==> config.mk <==
export PLATFORM = ihp-sg13g2
export DESIGN_NAME = audio_decim_dcblock_flat
export DESIGN_NICKNAME = d
export VERILOG_FILES = /design/src/rtl/audio_pkg.sv /design/src/rtl/audio_decim_dcblock_if.sv /design/src/rtl/dc_tracker.sv /design/src/rtl/audio_decim_dcblock.sv /design/src/flat_wrapper.sv
export SDC_FILE = /design/constraint.sdc
export NUM_CORES = 1
export LEC_CHECK = 0
export BUFFER_PORTS_ARGS = -buffer_cell sg13g2_buf_4
export CELL_PAD_IN_SITES_DETAIL_PLACEMENT = 2
export CELL_PAD_IN_SITES_GLOBAL_PLACEMENT = 2
export CORE_MARGIN = 20
export CORE_UTILIZATION = 43
export DETAILED_ROUTE_END_ITERATION = 10
export PLACE_DENSITY_LB_ADDON = 0.05
export SYNTH_ARGS = -nofsm -noshare
export SYNTH_HDL_FRONTEND = slang
export SYNTH_SLANG_ARGS = --single-unit
==> constraint.sdc <==
create_clock -name clk_in -period 5.3 [get_ports clk_in]
set_input_delay 0.795 -clock clk_in [delete_from_list [all_inputs] [get_ports clk_in]]
set_output_delay 0.795 -clock clk_in [all_outputs]
set_load 0.02 [all_outputs]
==> src/rtl/audio_pkg.sv <==
// Shared types and helpers for the audio decimator / DC blocker.
package audio_pkg;

    localparam int unsigned DATA_WIDTH_DEF = 12;

    typedef enum logic {
        SEED = 1'b0,
        RUN  = 1'b1
    } dc_state_e;

    // Clamp a signed value to the range of a w-bit two's complement number.
    function automatic int saturate(input int d, input int unsigned w);
        int hi;
        int lo;
        hi = (1 << (w - 1)) - 1;
        lo = -(1 << (w - 1));
        if (d > hi) begin
            return hi;
        end else if (d < lo) begin
            return lo;
        end
        return d;
    endfunction

endpackage

==> src/rtl/audio_decim_dcblock_if.sv <==
// Sample bus between the ADC capture side and the audio conditioner.
// clip_flag exists only when AUDIO_CLIP_DETECT_EN is defined.
interface audio_decim_dcblock_if #(
    parameter int unsigned DATA_WIDTH = audio_pkg::DATA_WIDTH_DEF
);
    logic        [DATA_WIDTH-1:0] ad_data;
    logic                         in_valid;
    logic signed [DATA_WIDTH-1:0] out_data;
    logic                         out_valid;
    logic signed [DATA_WIDTH-1:0] dc_level;
`ifdef AUDIO_CLIP_DETECT_EN
    logic                         clip_flag;

    modport master (output ad_data, in_valid,
                    input  out_data, out_valid, dc_level, clip_flag);
    modport slave  (input  ad_data, in_valid,
                    output out_data, out_valid, dc_level, clip_flag);
`else
    modport master (output ad_data, in_valid,
                    input  out_data, out_valid, dc_level);
    modport slave  (input  ad_data, in_valid,
                    output out_data, out_valid, dc_level);
`endif
endinterface

==> src/rtl/dc_tracker.sv <==
// Leaky DC tracker: seeds on the first average, then subtracts and tracks DC.
// Clip reporting is present only when AUDIO_CLIP_DETECT_EN is defined.
module dc_tracker
    import audio_pkg::*;
#(
    parameter int unsigned DATA_WIDTH = DATA_WIDTH_DEF,
    parameter int unsigned DC_SHIFT   = 10
) (
    input  logic                         clk_in,
    input  logic                         rst_n,
    input  logic                         avg_valid,
    input  logic signed [DATA_WIDTH-1:0] avg,
`ifdef AUDIO_CLIP_DETECT_EN
    input  logic                         clip_blk,
    output logic                         clip_flag,
`endif
    output logic signed [DATA_WIDTH-1:0] out_data,
    output logic                         out_valid,
    output logic signed [DATA_WIDTH-1:0] dc_level
);

    localparam int unsigned DC_W = DATA_WIDTH + DC_SHIFT + 1;
    localparam int unsigned D_W  = DATA_WIDTH + 1;

    dc_state_e                    state;
    dc_state_e                    state_nxt;
    logic signed [DC_W-1:0]       dc_acc;
    logic signed [DC_W-1:0]       dc_acc_nxt;
    logic signed [D_W-1:0]        d_c;
    int                           sat_c;
    logic signed [DATA_WIDTH-1:0] out_nxt;
    logic                         valid_nxt;
`ifdef AUDIO_CLIP_DETECT_EN
    logic                         sat_hit_c;
    logic                         clip_nxt;
`endif

    // dc_level always equals dc_acc >>> DC_SHIFT, so it serves as the estimate.
    assign d_c = D_W'(avg) - D_W'(dc_level);

    always_comb begin
        sat_c = saturate(32'(d_c), DATA_WIDTH);
    end

`ifdef AUDIO_CLIP_DETECT_EN
    assign sat_hit_c = (sat_c != 32'(d_c));
`endif

    always_ff @(posedge clk_in or negedge rst_n) begin
        if (!rst_n) begin
            state     <= SEED;
            dc_acc    <= '0;
            dc_level  <= '0;
            out_data  <= '0;
            out_valid <= 1'b0;
`ifdef AUDIO_CLIP_DETECT_EN
            clip_flag <= 1'b0;
`endif
        end else begin
            state     <= state_nxt;
            dc_acc    <= dc_acc_nxt;
            dc_level  <= DATA_WIDTH'(dc_acc_nxt >>> DC_SHIFT);
            out_data  <= out_nxt;
            out_valid <= valid_nxt;
`ifdef AUDIO_CLIP_DETECT_EN
            clip_flag <= clip_nxt;
`endif
        end
    end

    always_comb begin
        state_nxt  = state;
        dc_acc_nxt = dc_acc;
        out_nxt    = out_data;
        valid_nxt  = 1'b0;
`ifdef AUDIO_CLIP_DETECT_EN
        clip_nxt   = 1'b0;
`endif
        if (avg_valid) begin
            valid_nxt = 1'b1;
            case (state)
                SEED: begin
                    dc_acc_nxt = DC_W'(avg) <<< DC_SHIFT;
                    out_nxt    = '0;
                    state_nxt  = RUN;
`ifdef AUDIO_CLIP_DETECT_EN
                    clip_nxt   = clip_blk;
`endif
                end
                RUN: begin
                    // Tracker integrates the unsaturated difference.
                    dc_acc_nxt = dc_acc + DC_W'(d_c);
                    out_nxt    = DATA_WIDTH'(sat_c);
`ifdef AUDIO_CLIP_DETECT_EN
                    clip_nxt   = clip_blk | sat_hit_c;
`endif
                end
                default: state_nxt = SEED;
            endcase
        end
    end

endmodule

==> src/rtl/audio_decim_dcblock.sv <==
// ADC code conversion, boxcar decimation and DC removal for the audio path.
// Optional clip detection is enabled by defining AUDIO_CLIP_DETECT_EN.
module audio_decim_dcblock
    import audio_pkg::*;
#(
    parameter int unsigned DATA_WIDTH = DATA_WIDTH_DEF,
    parameter int unsigned DECIM_LOG2 = 8,
    parameter int unsigned DC_SHIFT   = 10
) (
    input  logic                  clk_in,
    input  logic                  rst_n,
    audio_decim_dcblock_if.slave  bus
);

    localparam int unsigned ACC_W = DATA_WIDTH + DECIM_LOG2;

    logic signed [DATA_WIDTH-1:0] x;
    logic signed [ACC_W-1:0]      acc;
    logic signed [ACC_W-1:0]      acc_sum;
    logic        [DECIM_LOG2-1:0] cnt;
    logic                         last_c;
    logic signed [DATA_WIDTH-1:0] avg;
    logic                         avg_valid;

    // Offset binary to two's complement: flip the MSB.
    assign x       = {~bus.ad_data[DATA_WIDTH-1], bus.ad_data[DATA_WIDTH-2:0]};
    assign acc_sum = acc + ACC_W'(x);
    assign last_c  = bus.in_valid && (cnt == '1);

    // Accumulate-and-dump; the completing sample is folded into the dump.
    always_ff @(posedge clk_in or negedge rst_n) begin
        if (!rst_n) begin
            acc       <= '0;
            cnt       <= '0;
            avg       <= '0;
            avg_valid <= 1'b0;
        end else begin
            avg_valid <= last_c;
            if (last_c) begin
                acc <= '0;
                cnt <= '0;
                avg <= DATA_WIDTH'(acc_sum >>> DECIM_LOG2);
            end else if (bus.in_valid) begin
                acc <= acc_sum;
                cnt <= cnt + DECIM_LOG2'(1);
            end
        end
    end

`ifdef AUDIO_CLIP_DETECT_EN
    logic clip_in_c;
    logic clip_sticky;
    logic clip_blk;

    assign clip_in_c = bus.in_valid && ((&bus.ad_data) || ~(|bus.ad_data));

    // Sticky per block; handed to stage 2 alongside the block average.
    always_ff @(posedge clk_in or negedge rst_n) begin
        if (!rst_n) begin
            clip_sticky <= 1'b0;
            clip_blk    <= 1'b0;
        end else if (last_c) begin
            clip_blk    <= clip_sticky | clip_in_c;
            clip_sticky <= 1'b0;
        end else if (clip_in_c) begin
            clip_sticky <= 1'b1;
        end
    end
`endif

    dc_tracker #(
        .DATA_WIDTH (DATA_WIDTH),
        .DC_SHIFT   (DC_SHIFT)
    ) u_dc_tracker (
        .clk_in    (clk_in),
        .rst_n     (rst_n),
        .avg_valid (avg_valid),
        .avg       (avg),
`ifdef AUDIO_CLIP_DETECT_EN
        .clip_blk  (clip_blk),
        .clip_flag (bus.clip_flag),
`endif
        .out_data  (bus.out_data),
        .out_valid (bus.out_valid),
        .dc_level  (bus.dc_level)
    );

endmodule

==> src/flat_wrapper.sv <==
// flat-port wrapper written by rule: the top's interface ports become plain ports
module audio_decim_dcblock_flat import audio_pkg::*;
#(
    parameter int unsigned DATA_WIDTH = DATA_WIDTH_DEF,
    parameter int unsigned DECIM_LOG2 = 8,
    parameter int unsigned DC_SHIFT   = 10
)
  (clk_in, rst_n, bus_ad_data, bus_in_valid, bus_out_data, bus_out_valid, bus_dc_level);
  audio_decim_dcblock_if #(.DATA_WIDTH(DATA_WIDTH)) bus_i ();
  input  logic clk_in;
  input  logic rst_n;
  input wire logic [$bits(bus_i.ad_data)-1:0] bus_ad_data;
  input wire logic [$bits(bus_i.in_valid)-1:0] bus_in_valid;
  output wire logic [$bits(bus_i.out_data)-1:0] bus_out_data;
  output wire logic [$bits(bus_i.out_valid)-1:0] bus_out_valid;
  output wire logic [$bits(bus_i.dc_level)-1:0] bus_dc_level;
  assign bus_i.ad_data = bus_ad_data;
  assign bus_i.in_valid = bus_in_valid;
  assign bus_out_data = bus_i.out_data;
  assign bus_out_valid = bus_i.out_valid;
  assign bus_dc_level = bus_i.dc_level;
  audio_decim_dcblock #(.DATA_WIDTH(DATA_WIDTH), .DECIM_LOG2(DECIM_LOG2), .DC_SHIFT(DC_SHIFT)) u_core (.clk_in(clk_in), .rst_n(rst_n), .bus(bus_i));
endmodule
# Word level (Yosys, flattened, before mapping)
# Index checks and enable logic that the tools add are counted.
# W data, S select, Z words.
[totals]
output_inout_bits = 25
ram_bits = 0
rom_bits = 0
latch_bits = 0
n_memories = 0
ff_bits = 78
input_bits = 15
elab_cells = 32
[classes]
shifts = 0
n_mul = 0
bitwise_logic = 2
n_addsub = 4
mux = 12
div_mod_pow = 0
eq_ne = 1
n_reduce_logical = 2
order_cmp = 2
[ops]
columns = ["cell", "count"]
rows = [
  ["$pmux W23 S2", 1],
  ["$mux W20", 2],
  ["$mux W12", 3],
  ["$pmux W12 S2", 1],
  ["$add A23 B13 Y23", 1],
  ["$add A20 B12 Y20", 1],
  ["$mux W8", 2],
  ["$gt A13 B12 Y1 const B", 1],
  ["$lt A13 B12 Y1 const B", 1],
  ["$sub A12 B12 Y13", 1],
  ["$add A8 B1 Y8 const B", 1],
  ["$eq A8 B8 Y1 const B", 1],
  ["$mux W1", 3],
  ["$not A1 Y1", 2],
  ["$reduce_bool A2 Y1", 1],
  ["$logic_and A1 B1 Y1", 1],
]

# Longest topological paths before layout
# Gate-level depths: netlist of run 1.
[logic_depth]
word_depth = 6
depth_mapped = 17
ltp_nobuf = 12

# Cells and area by module
# From an unflattened synthesis of run 1, not the netlist that was laid out.
[hier_totals]
cells_unflattened = 761
hier_area_um2 = 10788.7
[by_module_without_submodules]
columns = ["mod", "cells_per_inst", "area_per_inst_um2", "instances"]
rows = [
  ["dc_tracker", 472, 6253.0, 1],
  ["audio_decim_dcblock", 289, 4535.7, 1],
]

# Worst setup path after synthesis of run 1
# No wires, ideal clock.
[synth_path]
path_kind = "input to register"
start = "input port bus_ad_data[1]"
end = "register u_core.avg[11]"
setup_ns = 0.126
arrival_ns = 2.389
slack_ns = 2.785
t_required_ns = 5.174
path_buffers = 1
path_stages = 13
cell_sequence = "a22oi_1 o21ai_1 nand4_1 a21o_1 a221oi_1 nor4_1 nor3_2 and2_1 buf_1 and4_1 mux2_1 xnor2_1 o21ai_1"
[synth_between]
elab_chain_cells = 1
[synth_rtl]
columns = ["item", "line_no", "source"]
rows = [
  ["start, declared", "flat_wrapper.sv:12", "input wire logic [$bits(bus_i.ad_data)-1:0] bus_ad_data;"],
  ["$add A20 B12 Y20", "audio_decim_dcblock.sv:27", "assign acc_sum = acc + ACC_W'(x);"],
  ["end signal, assigned", "audio_decim_dcblock.sv:42", "avg <= DATA_WIDTH'(acc_sum >>> DECIM_LOG2);"],
  ["end, declared", "audio_decim_dcblock.sv:22", "logic signed [DATA_WIDTH-1:0] avg;"],
]
# Every way passes these cells.
# A chain may end at the register's enable or synchronous reset.

# Worst setup path in the final report of run 1
[layout_path]
start = "register u_core.avg[0]"
end = "register u_core.u_dc_tracker.dc_acc[14]"
[layout_between]
elab_chain_cells = 3
[layout_rtl]
columns = ["item", "line_no", "source"]
rows = [
  ["$sub A12 B12 Y13", "dc_tracker.sv:39", "assign d_c = D_W'(avg) - D_W'(dc_level);"],
  ["$add A23 B13 Y23", "dc_tracker.sv:92", "dc_acc_nxt = dc_acc + DC_W'(d_c);"],
  ["$pmux W23 S2", "dc_tracker.sv:81", "case (state)"],
  ["end signal, assigned", "dc_tracker.sv:61", "dc_acc <= dc_acc_nxt;"],
  ["end, declared", "dc_tracker.sv:27", "logic signed [DC_W-1:0] dc_acc;"],
]
# Every way passes these cells.

==> metrics.md, run 1 <==
| Metric | Value |
|---|---|
| Number of vias per cell | 6.88 |
| Switch Pwr | 0.442 mW |
| Failing checks | max-fanout violations |
| Sw frac | 22.7% |
| Area Growth Syn to Fin | 8.60% |
| Number of diodes | 0 |
| Number of cell rows | 41 |
| Pleak | 841 nW |
| Comb pwr share | 15.5% |
| Cts bufs inserted | 17 |
| Clock sinks | 77 |
| Root buffer cell | buf_8 |
| Syn_nets | 834 |
| Hold-fix buffer count after cts | 0 |
| Critical Path RT | 5.47 ns |
| Placed Instances | 827 |
| Peak supply drop | 4.46 mV |
| Highest clock rate | 320 MHz |
| Reg clk slew, reported paths | 0.03 ns |
| Compound-Gate Fraction of Synth Area | 18.5% |
| Post-CTS setup buffer count | 0 |
| Mapped Cells | 819 |
| Htree depth | 4 |
| Tap cells | 0 |
| DRC Markers | 0 |
| Worst-Margin Slew | 0.504 ns |
| Fill count | 1651 |
| Skew-Pair Late Insertion Delay | 0.30 ns |
| Post-DP Area | 11200 sq um |
| RSZ-0062 raised after global routing | no |
| Final core utilization | 48.5% |
| Reg area | 3770 sq um |
| Sequential Power Share | 50.9% |
| Crit end category | flop |
| Total vias in the final route | 5824 |
| Detail Route Antenna Nets | 0 |
| Gpl congestion | 0.481 |
| Initial antenna violation count | 0 |
| Largest family of logic cells by synthesized area | simple AND/OR/NAND/NOR gates |
| Post-CTS sizing | 0 |
| TritonRoute pass-1 iters | 4 |
| Syn Area/Cell | 13.5 sq um |
| PwrDens | 162 nW/um^2 |
| Worst slack, placed | 2.21 ns |
| CP Class | flop to flop |
| Worst Path Arrival | 3.29 ns |
| Most frequent cells in the layout | o21ai_1 (95), nand2_1 (89), dfrbpq_1 (77) |
| Final hold vios | 0 |
| Simple-gate share of the synthesized area | 29.2% |
| Power, Total | 1.95 mW |
| Hold slack | 0.282 ns |
| Critical path startpoint category | flop |
| Area taken by multi-input logic gates | 6350 sq um |
| Final worst slack | 2.18 ns |
| I/O pin count | 40 |
| Mux cell area share after synthesis | 3.15% |
| Yosys warns | 1 |
| Full die area | 40200 sq um |
| CTS tree | built |
| Mean routed wirelength per cell | 31.5 microns |
| DR iter-0 viols | 371 |
| Largest net degree at the start of global routing | 17 |
| Final wirelength | 26700 microns |
| Overflow after GRT | 0 |
| Post-synthesis xor/xnor area fraction | 6.56% |
| Status | finished with violations |
| Vias in the first global route | 6111 |
| Hold Path Class | flop to flop |
| Initial core utilization | 44.6% |
| Final Cycle Share | 59.0% |
| Slew HR | 79.9% |
| Non-Filler Cell Area, Final | 12000 sq um |
| PortBufs | 39 |
| Die Y | 200 microns |
| Die width | 200 microns |
| Mapped Area | 11100 sq um |
| Final min period | 3.12 ns |
| Non-filler instance count after layout | 847 |
| Clock power share | 33.6% |
| Post-layout nets | 861 |
| P_int | 1.50 mW |
| Total of max-cap violations | 0 |
| Layout Skew | 0.00707 ns |
| Setup tns final | 0 ns |
| GRT Util Overall | 9.22% |
| Seq cells post-synth | 77 |
| Pins over their fanout limit | 1 |
| Core box area | 24800 sq um |
| First-pass GRT wire length | 42400 microns |
| Most common cell after layout, fill and taps aside | o21ai_1 |
| Hpwl dp | 21000 microns |
| Final Setup Violations | 0 |
| Sequential share of the synthesized area | 34.1% |
| Max-slew violation count | 0 |
| Crit path max fanout | 7 |
| Max clock buf depth | 2 |
| Share of cells above drive strength 1 | 9.68% |
| Cell variety after synth | 39 |
-- synth_stat cells, drive strengths merged --
| library cell | instances | area [sq um] |
|---|---|---|
| o21ai | 95 | 862 |
| nand2 | 94 | 700 |
| buf | 83 | 758 |
| dfrbpq | 77 | 3770 |
| nor2 | 68 | 497 |
| a21oi | 40 | 379 |
| nor3 | 35 | 347 |
| inv | 33 | 180 |
| a21o | 32 | 406 |
| xnor2 | 26 | 377 |
| xor2 | 24 | 348 |
| a22oi | 23 | 250 |
| nand2b | 23 | 220 |
| nand3 | 23 | 209 |
| mux2 | 19 | 348 |
| nor2b | 19 | 183 |
| and2 | 18 | 163 |
| or2 | 18 | 165 |
| nor4 | 17 | 218 |
| or3 | 12 | 156 |
| nand4 | 11 | 120 |
| a221oi | 10 | 145 |
| and4 | 7 | 102 |
| nand3b | 6 | 76.2 |
| and3 | 5 | 63.5 |
| or4 | 1 | 14.5 |
-- per-layer routing --
layer | GRT usage, % | part of all wire [%] | routed length (microns) | up-vias
Metal3 | 13.3 | 41 | 10900 | 121
Metal1 | - | - | - | 2917
Metal5 | 0 | 0.11 | 29 | -
Metal4 | 0.557 | 3.9 | 1030 | 2
Metal2 | 24.3 | 55 | 14800 | 2784
-- logic make-up (layout without fill, tap and decap cells) --
logic type / count (synthesis) / in the layout
xor gates and xnor gates: 50 / 50
DFF: 77 / 77
muxes: 19 / 19
and+or+nand+nor: 357 / 357
AOI/OAI and AO/OA: 200 / 200
buffers and inverters: 116 / 144
-- power groups by stage --
stage	logic (mW)	clock network, mW	registers (mW)
after CTS	0.305	0.662	0.992
after floorplan	0.260	0	0.952
final	0.302	0.655	0.990
after global placement	0.284	0	0.989
after detailed placement	0.303	0	0.997
after global routing	0.341	0.687	1.00
-- layout make-up --
| type | instances | area share [%] |
|---|---|---|
| clock buffers | 17 | 6.24 |
| inverters | 33 | 1.50 |
| repair buffers | 91 | 7.86 |
| multi-input cells | 626 | 52.9 |
| flip-flops and latches | 77 | 31.4 |
| clock inverters | 3 | 0.136 |
-- flip-flops by register name (all words and copies together), names as in the netlist --
| name | flops |
|---|---|
| u_core.acc | 20 |
| u_core.avg | 12 |
| u_core.avg_valid | 1 |
| u_core.cnt | 8 |
| u_core.u_dc_tracker.dc_acc | 22 |
| u_core.u_dc_tracker.out_data | 12 |
| u_core.u_dc_tracker.out_valid | 1 |
| u_core.u_dc_tracker.state | 1 |
-- critical path, stage by stage, from the launching register on --
cell      delay [ns]
dfrbpq_1        0.22
nand2b_2        0.17
a221oi_1        0.30
or2_2           0.23
a21oi_1         0.11
nor4_2          0.18
nand4_1         0.17
a221oi_1        0.45
o21ai_1         0.18
a22oi_1         0.31
buf_1           0.27
mux2_2          0.23
a21o_1          0.11
a22oi_1         0.07
-- path summary, 6_finish.rpt --
| path | slack [ns] | cells past startpoint | to | start |
|---|---|---|---|---|
| min in group asynchronous | 0.67 | 1 | u_core.acc[3] | rst_n |
| hold reg to reg | 0.28 | 1 | u_core.cnt[7] | u_core.cnt[7] |
| setup / recovery | 2.18 | 13 | u_core.u_dc_tracker.dc_acc[14] | u_core.avg[0] |
| setup reg to reg | 2.18 | 13 | u_core.u_dc_tracker.dc_acc[14] | u_core.avg[0] |
| max in group asynchronous | 3.57 | 5 | u_core.u_dc_tracker.dc_acc[21] | rst_n |
| hold / removal | 0.28 | 1 | u_core.cnt[7] | u_core.cnt[7] |
(Power assumes the default switching activity.)
==> run 2, diff against run 1 <==
- CORE_UTILIZATION: 43 -> 40
- clock period: 5.3 -> 3 ns (I/O delays scaled with it)
==> run 2 against run 1 <==
  * The flow still finishes with violations (max-fanout violations)
  * Routed wire length is 0.10% higher
  * Sequential cell count stayed put
  * Clock power is 77% higher
  * Sequential share of layout area is 0.095 points lower
  * Non-clock buffer count is 5 higher
  * Setup slack worse by 1.9 ns
  * Worst hold slack worse by 0.0030 ns
  * Final cell count is 0.59% higher
  * Power is 76% higher
  * Largest power group unchanged
  * Core utilization is 3.9 points lower
==> metrics.md, run 2 (synthesized netlist as in run 1, its figures left out) <==
| Metric | Value |
|---|---|
| Status | finished with violations |
| Failing checks | max-fanout violations |
| Root buffer cell | buf_8 |
| Cts bufs inserted | 17 (unchanged) |
| Skew-Pair Late Insertion Delay | 0.30 ns (about the same) |
| Number of vias per cell | 6.72 (-2.2%) |
| Largest net degree at the start of global routing | 17 (unchanged) |
| Biggest regs | u_core.u_dc_tracker.dc_acc (22), u_core.acc (20) |
| Die width | 206 microns (+2.9%) |
| Peak supply drop | 3.21 mV (-28%) |
| DRC Markers | 0 (unchanged) |
| Critical path startpoint category | flop |
| First-pass GRT wire length | 42400 microns (-0.15%) |
| Total vias in the final route | 5729 (-1.6%) |
| I/O pin count | 40 (unchanged) |
| Gpl congestion | 0.481 (about the same) |
| RSZ-0062 raised after global routing | no |
| CTS tree | built |
| Max-slew violation count | 0 (unchanged) |
| Number of cell rows | 43 (+4.9%) |
| Mean routed wirelength per cell | 31.4 microns (-0.49%) |
| Hold Crit Depth | 1 (unchanged) |
| Full die area | 42600 sq um (+6.0%) |
| Setup tns final | 0 ns (unchanged) |
| WL Metal4 | 572 microns (-45%) |
| Largest reg by FF count | u_core.u_dc_tracker.dc_acc |
| Final hold vios | 0 (unchanged) |
| Final Cycle Share | 90.6% (+32 points) |
| DR WL Metal3 | 11100 microns (+2.2%) |
| Reg2reg path depth | 13 (unchanged) |
| Initial antenna violation count | 0 (unchanged) |
| Htree depth | 4 (unchanged) |
| Core box area | 27000 sq um (+9.0%) |
| Worst-Margin Slew | 0.606 ns (+0.102 ns) |
| Final worst slack | 0.283 ns (-1.89 ns) |
| Hold Path Class | flop to flop |
| Hold-fix buffer count after cts | 0 (unchanged) |
| Crit end category | flop |
| PwrDens | 285 nW/um^2 (+76%) |
| Layout Skew | 0.0114 ns (+0.00432 ns) |
| Area Growth Syn to Fin | 8.92% |
| Wire length on Metal2 | 15000 microns (+1.7%) |
| TritonRoute pass-1 iters | 4 (unchanged) |
| Vias in the first global route | 6241 (+2.1%) |
| DR iter-0 viols | 273 (-26%) |
| Overflow after GRT | 0 (unchanged) |
| Slew HR | 75.8% (-4.1 points) |
| Final wirelength | 26700 microns (+0.10%) |
| CP Class | flop to flop |
| Highest clock rate | 368 MHz (+15%) |
| Post-layout nets | 866 (+0.58%) |
| Total of max-cap violations | 0 (unchanged) |
| Number of diodes | 0 (unchanged) |
| Pleak | 981 nW (+17%) |
| Reg clk slew, reported paths | 0.03 ns (about the same) |
| GRT Util Overall | 8.63% (-0.59 points) |
| Detail Route Antenna Nets | 0 (unchanged) |
| Hpwl dp | 21300 microns (+1.5%) |
| Die Y | 206 microns (+2.9%) |
| Worst slack, placed | 0.299 ns (-1.91 ns) |
| Most common cell after layout, fill and taps aside | o21ai_1 |
| PortBufs | 39 (unchanged) |
| Tap cells | 0 (unchanged) |
| Final core utilization | 44.6% (-3.9 points) |
| Final Setup Violations | 0 (unchanged) |
| Final min period | 2.72 ns (-0.408 ns) |
| Share of cells above drive strength 1 | 9.62% (-0.057 points) |
| Max reg flops | 22 (unchanged) |
| Critical Path RT | 3.17 ns (-2.30 ns) |
| Most frequent cells in the layout | o21ai_1 (95), nand2_1 (89), dfrbpq_1 (77) |
| Max clock buf depth | 2 (unchanged) |
| Fill count | 1821 (+10%) |
| Worst Path Arrival | 2.88 ns (-0.41 ns) |
| Crit path max fanout | 7 (unchanged) |
| Clock sinks | 77 (unchanged) |
| Pins over their fanout limit | 1 (unchanged) |
| Initial core utilization | 41.0% (-3.7 points) |
run 2: changes by cell type in the layout (fill, tap and decap cells not counted):
cell   before  now
buf_1      52   57
run 2: layout make-up:
type,count,area (sq um),area share (%)
clock buffer,17,749,6.22
clock inverter,3,16.3,0.136
inverter,33,180,1.49
multi-input combinational,626,6350,52.7
sequential,77,3770,31.3
timing repair buffer,96,980,8.13
run 2: power by group:
| group | internal, mW | total [mW] | switching (mW) |
|---|---|---|---|
| sequential | 1.62 | 1.75 | 0.130 |
| combinational | 0.241 | 0.525 | 0.284 |
| clock | 0.801 | 1.16 | 0.358 |
| total | 2.66 | 3.43 | 0.771 |
run 2: per-layer routing:
| metal | GRT usage [%] | vias up | part of all wire, % |
|---|---|---|---|
| Metal1 | - | 2923 | - |
| Metal2 | 22.5 | 2713 | 56 |
| Metal3 | 13.1 | 90 | 42 |
| Metal4 | 0 | 3 | 2.1 |
| Metal5 | 0 | - | 0.082 |
run 2: critical path: stages (launching register included):
cell,delay [ns]
dfrbpq_1,0.22
nand2b_2,0.17
a221oi_1,0.32
or3_2,0.22
nand3_1,0.13
a221oi_1,0.33
or3_2,0.22
nand2_2,0.09
a221oi_1,0.18
a22oi_1,0.14
buf_1,0.19
xnor2_1,0.18
a21o_1,0.15
a22oi_1,0.05
run 2: worst paths after layout:
kind	from	to	slack, ns
worst min-delay path	u_core.cnt[7]	u_core.cnt[7]	0.28
min in group asynchronous	rst_n	u_core.acc[3]	0.36
worst min register to register	u_core.cnt[7]	u_core.cnt[7]	0.28
max in group asynchronous	rst_n	u_core.u_dc_tracker.dc_acc[8]	1.96
worst max register to register	u_core.avg[0]	u_core.u_dc_tracker.dc_acc[12]	0.28
worst max-delay path	u_core.avg[0]	u_core.u_dc_tracker.dc_acc[12]	0.28
run 2: through the flow:
| stage | instance area (sq um) | hold slack (ns) | instances | power (mW) |
|---|---|---|---|---|
| after floorplan | 11100 | 0.191 | 819 | 2.14 |
| after CTS | 12000 | 0.283 | 851 | 3.46 |
| after global routing | 12000 | 0.295 | 852 | 3.59 |
| after global placement | 11300 | 0.268 | 831 | 2.25 |
| after detailed placement | 11300 | 0.274 | 831 | 2.29 |
| final | 12000 | 0.279 | 852 | 3.43 |
run 2: timing repair:
| action | in CTS | in global routing |
|---|---|---|
| endpoints found under the setup margin | 0 | 2 |
| setup buffers | 0 | 1 |
| gates resized for setup | 0 | 0 |
==> run 3, diff against run 2 <==
- SLEW_MARGIN: not set -> 20
- clock period: 3 -> 2.9 ns (I/O delays scaled with it)
==> run 3 against run 2 <==
  * The run still ends with max-fanout violations unresolved
  * Final cell count increased by 0.35%
  * Via count rose by 1.8%
  * Clock skew shrank 0.0014 ns
  * Non-clock buffer count rose by 3
  * Core utilization rose by 0.11 points
  * Critical path type unchanged
  * Highest routed layer unchanged
==> metrics.md, run 3 (synthesized netlist as in run 1, its figures left out) <==
| Metric | Value |
|---|---|
| Status | finished with violations |
| Failing checks | max-fanout violations |
| Pins over their fanout limit | 1 (unchanged) |
| Peak supply drop | 5.03 mV (+56%) |
| Post-CTS sizing | 0 (unchanged) |
| Number of cell rows | 43 (unchanged) |
| Die width | 206 microns (unchanged) |
| Initial core utilization | 41.0% (unchanged) |
| Root buffer cell | buf_8 |
| DR WL Metal3 | 11300 microns (+1.8%) |
| Crit-path cells | buf_1 -> nor2b_2 -> a22oi_1 -> a221oi_1 -> a21o_1 -> a21oi_1 -> nor3_2 -> a221oi_1 -> o21ai_1 -> a22oi_1 -> buf_1 -> mux2_2 -> a21o_1 -> a22oi_1 |
| RSZ-0062 raised after global routing | no |
| Max reg flops | 22 (unchanged) |
| Full die area | 42600 sq um (unchanged) |
| Detail Route Antenna Nets | 0 (unchanged) |
| Largest reg by FF count | u_core.u_dc_tracker.dc_acc |
| CP dominant cell by count | a22oi_1 |
| Number of diodes | 0 (unchanged) |
| Mean routed wirelength per cell | 31.8 microns (+1.4%) |
| Fill count | 1837 (+0.88%) |
| Final hold vios | 0 (unchanged) |
| Total vias in the final route | 5834 (+1.8%) |
| Cts bufs inserted | 17 (unchanged) |
| PortBufs | 39 (unchanged) |
| Most common cell after layout, fill and taps aside | o21ai_1 |
| Biggest regs | u_core.u_dc_tracker.dc_acc (22), u_core.acc (20) |
| Most frequent cells in the layout | o21ai_1 (95), nand2_1 (89), dfrbpq_1 (77) |
| PwrDens | 294 nW/um^2 (+3.3%) |
| Crit end category | flop |
| Core box area | 27000 sq um (unchanged) |
| Number of vias per cell | 6.82 (+1.5%) |
| Htree depth | 4 (unchanged) |
| Reg clk slew, reported paths | 0.03 ns (about the same) |
| Hold Path Class | flop to flop |
| Hpwl dp | 21400 microns (+0.81%) |
| Final Setup Violations | 0 (unchanged) |
| Pleak | 977 nW (-0.42%) |
| Slew HR | 77.6% (+1.8 points) |
| I/O pin count | 40 (unchanged) |
| DRC Markers | 0 (unchanged) |
| Vias in the first global route | 6282 (+0.66%) |
| Critical Path Slowest Stage Cell | a221oi_1 |
| Initial antenna violation count | 0 (unchanged) |
| Critical path startpoint category | flop |
| Setup tns final | 0 ns (unchanged) |
| Max incr delay on CP | 0.26 ns (-0.07 ns) |
| Area Growth Syn to Fin | 9.19% |
| Highest clock rate | 376 MHz (+2.1%) |
| Layout Skew | 0.0100 ns (-0.00137 ns) |
| DR iter-0 viols | 281 (+2.9%) |
| CTS tree | built |
| Skew-Pair Late Insertion Delay | 0.30 ns (about the same) |
| Worst-Margin Slew | 0.561 ns (-0.0448 ns) |
| First-pass GRT wire length | 42700 microns (+0.70%) |
| Area taken by multi-input logic gates | 6350 sq um (unchanged) |
| Tap cells | 0 (unchanged) |
| Critical Path RT | 3.06 ns (-0.11 ns) |
| Power, Total | 3.55 mW (+3.6%) |
| Final core utilization | 44.7% (+0.11 points) |
| GRT Util Overall | 8.72% (+0.088 points) |
| Crit path max fanout | 8 (+1) |
| Overflow after GRT | 0 (unchanged) |
| Largest net degree at the start of global routing | 17 (unchanged) |
| Max-slew violation count | 0 (unchanged) |
| WL Metal4 | 695 microns (+22%) |
| Total of max-cap violations | 0 (unchanged) |
| Wire length on Metal2 | 15200 microns (+1.0%) |
| Clock sinks | 77 (unchanged) |
| Gpl congestion | 0.490 (+1.7%) |
| Final wirelength | 27200 microns (+1.7%) |
| Die Y | 206 microns (unchanged) |
| Final Cycle Share | 91.7% (+1.2 points) |
| Post-layout nets | 869 (+0.35%) |
| Reg area | 3770 sq um (unchanged) |
| Worst Path Arrival | 2.82 ns (-0.06 ns) |
| TritonRoute pass-1 iters | 4 (unchanged) |
| CP Class | flop to flop |
| Max clock buf depth | 2 (unchanged) |
| Share of cells above drive strength 1 | 10.1% (+0.43 points) |
| Final min period | 2.66 ns (-0.0568 ns) |
| Hold slack | 0.279 ns (-0.0000630 ns) |
## run 3: cell count changes in the layout (fill, tap and decap cells not counted), sizes merged
cell and delta:
buf +3
## run 3: final timing paths
path / endpoint / cells past startpoint / startpoint / slack (ns)
max: u_core.u_dc_tracker.dc_acc[14] / 14 / u_core.u_dc_tracker.dc_acc[10] / 0.24
min: u_core.cnt[6] / 1 / u_core.cnt[6] / 0.28
max reg2reg: u_core.u_dc_tracker.dc_acc[14] / 14 / u_core.u_dc_tracker.dc_acc[10] / 0.24
min reg2reg: u_core.cnt[6] / 1 / u_core.cnt[6] / 0.28
max in group asynchronous: u_core.u_dc_tracker.out_data[4] / 4 / rst_n / 1.81
min in group asynchronous: u_core.acc[3] / 1 / rst_n / 0.35
## run 3: repair_timing
action                     4_1_cts  5_1_grt
setup endpoints to repair        0       10
setup buffers                    0        3
hold buffers                     0        0
## run 3: area by class of cell
| cell class | count | share of cell area [%] |
|---|---|---|
| multi-input cells | 626 | 52.6 |
| flip-flops and latches | 77 | 31.2 |
| repair buffers | 99 | 8.35 |
| clock buffers | 17 | 6.20 |
| inverters | 33 | 1.49 |
| clock inverters | 3 | 0.135 |
## run 3: per-stage QoR
stage	area (sq um)	setup WS, ns	instances
2_1_floorplan	11100	0.701	819
3_3_place_gp	11300	0.246	832
3_5_place_dp	11300	0.150	832
4_1_cts	12100	0.100	852
5_1_grt	12100	0.0168	855
6_report	12100	0.240	855
## run 3: metal layers
metal | GRT usage (%) | share of wire (%)
Metal3 | 13.0 | 42
Metal2 | 23.0 | 56
Metal4 | 0.105 | 2.6
Metal5 | 0 | 0.011
## run 3: worst max-delay path, delay by kind of cell (launching register included)
kind / cells / cell delay, ns
flip-flops: 1 / 0.24
multiplexers: 1 / 0.19
buffers and inverters: 2 / 0.40
AO/OA/AOI/OAI: 9 / 1.32
AND/OR/NAND/NOR: 2 / 0.38
## run 3: report_power, final
group          internal [mW]  switching [mW]  total, mW
registers               1.67           0.135       1.81
clock network          0.828           0.369       1.20
logic                  0.249           0.298      0.547
total                   2.75           0.802       3.55
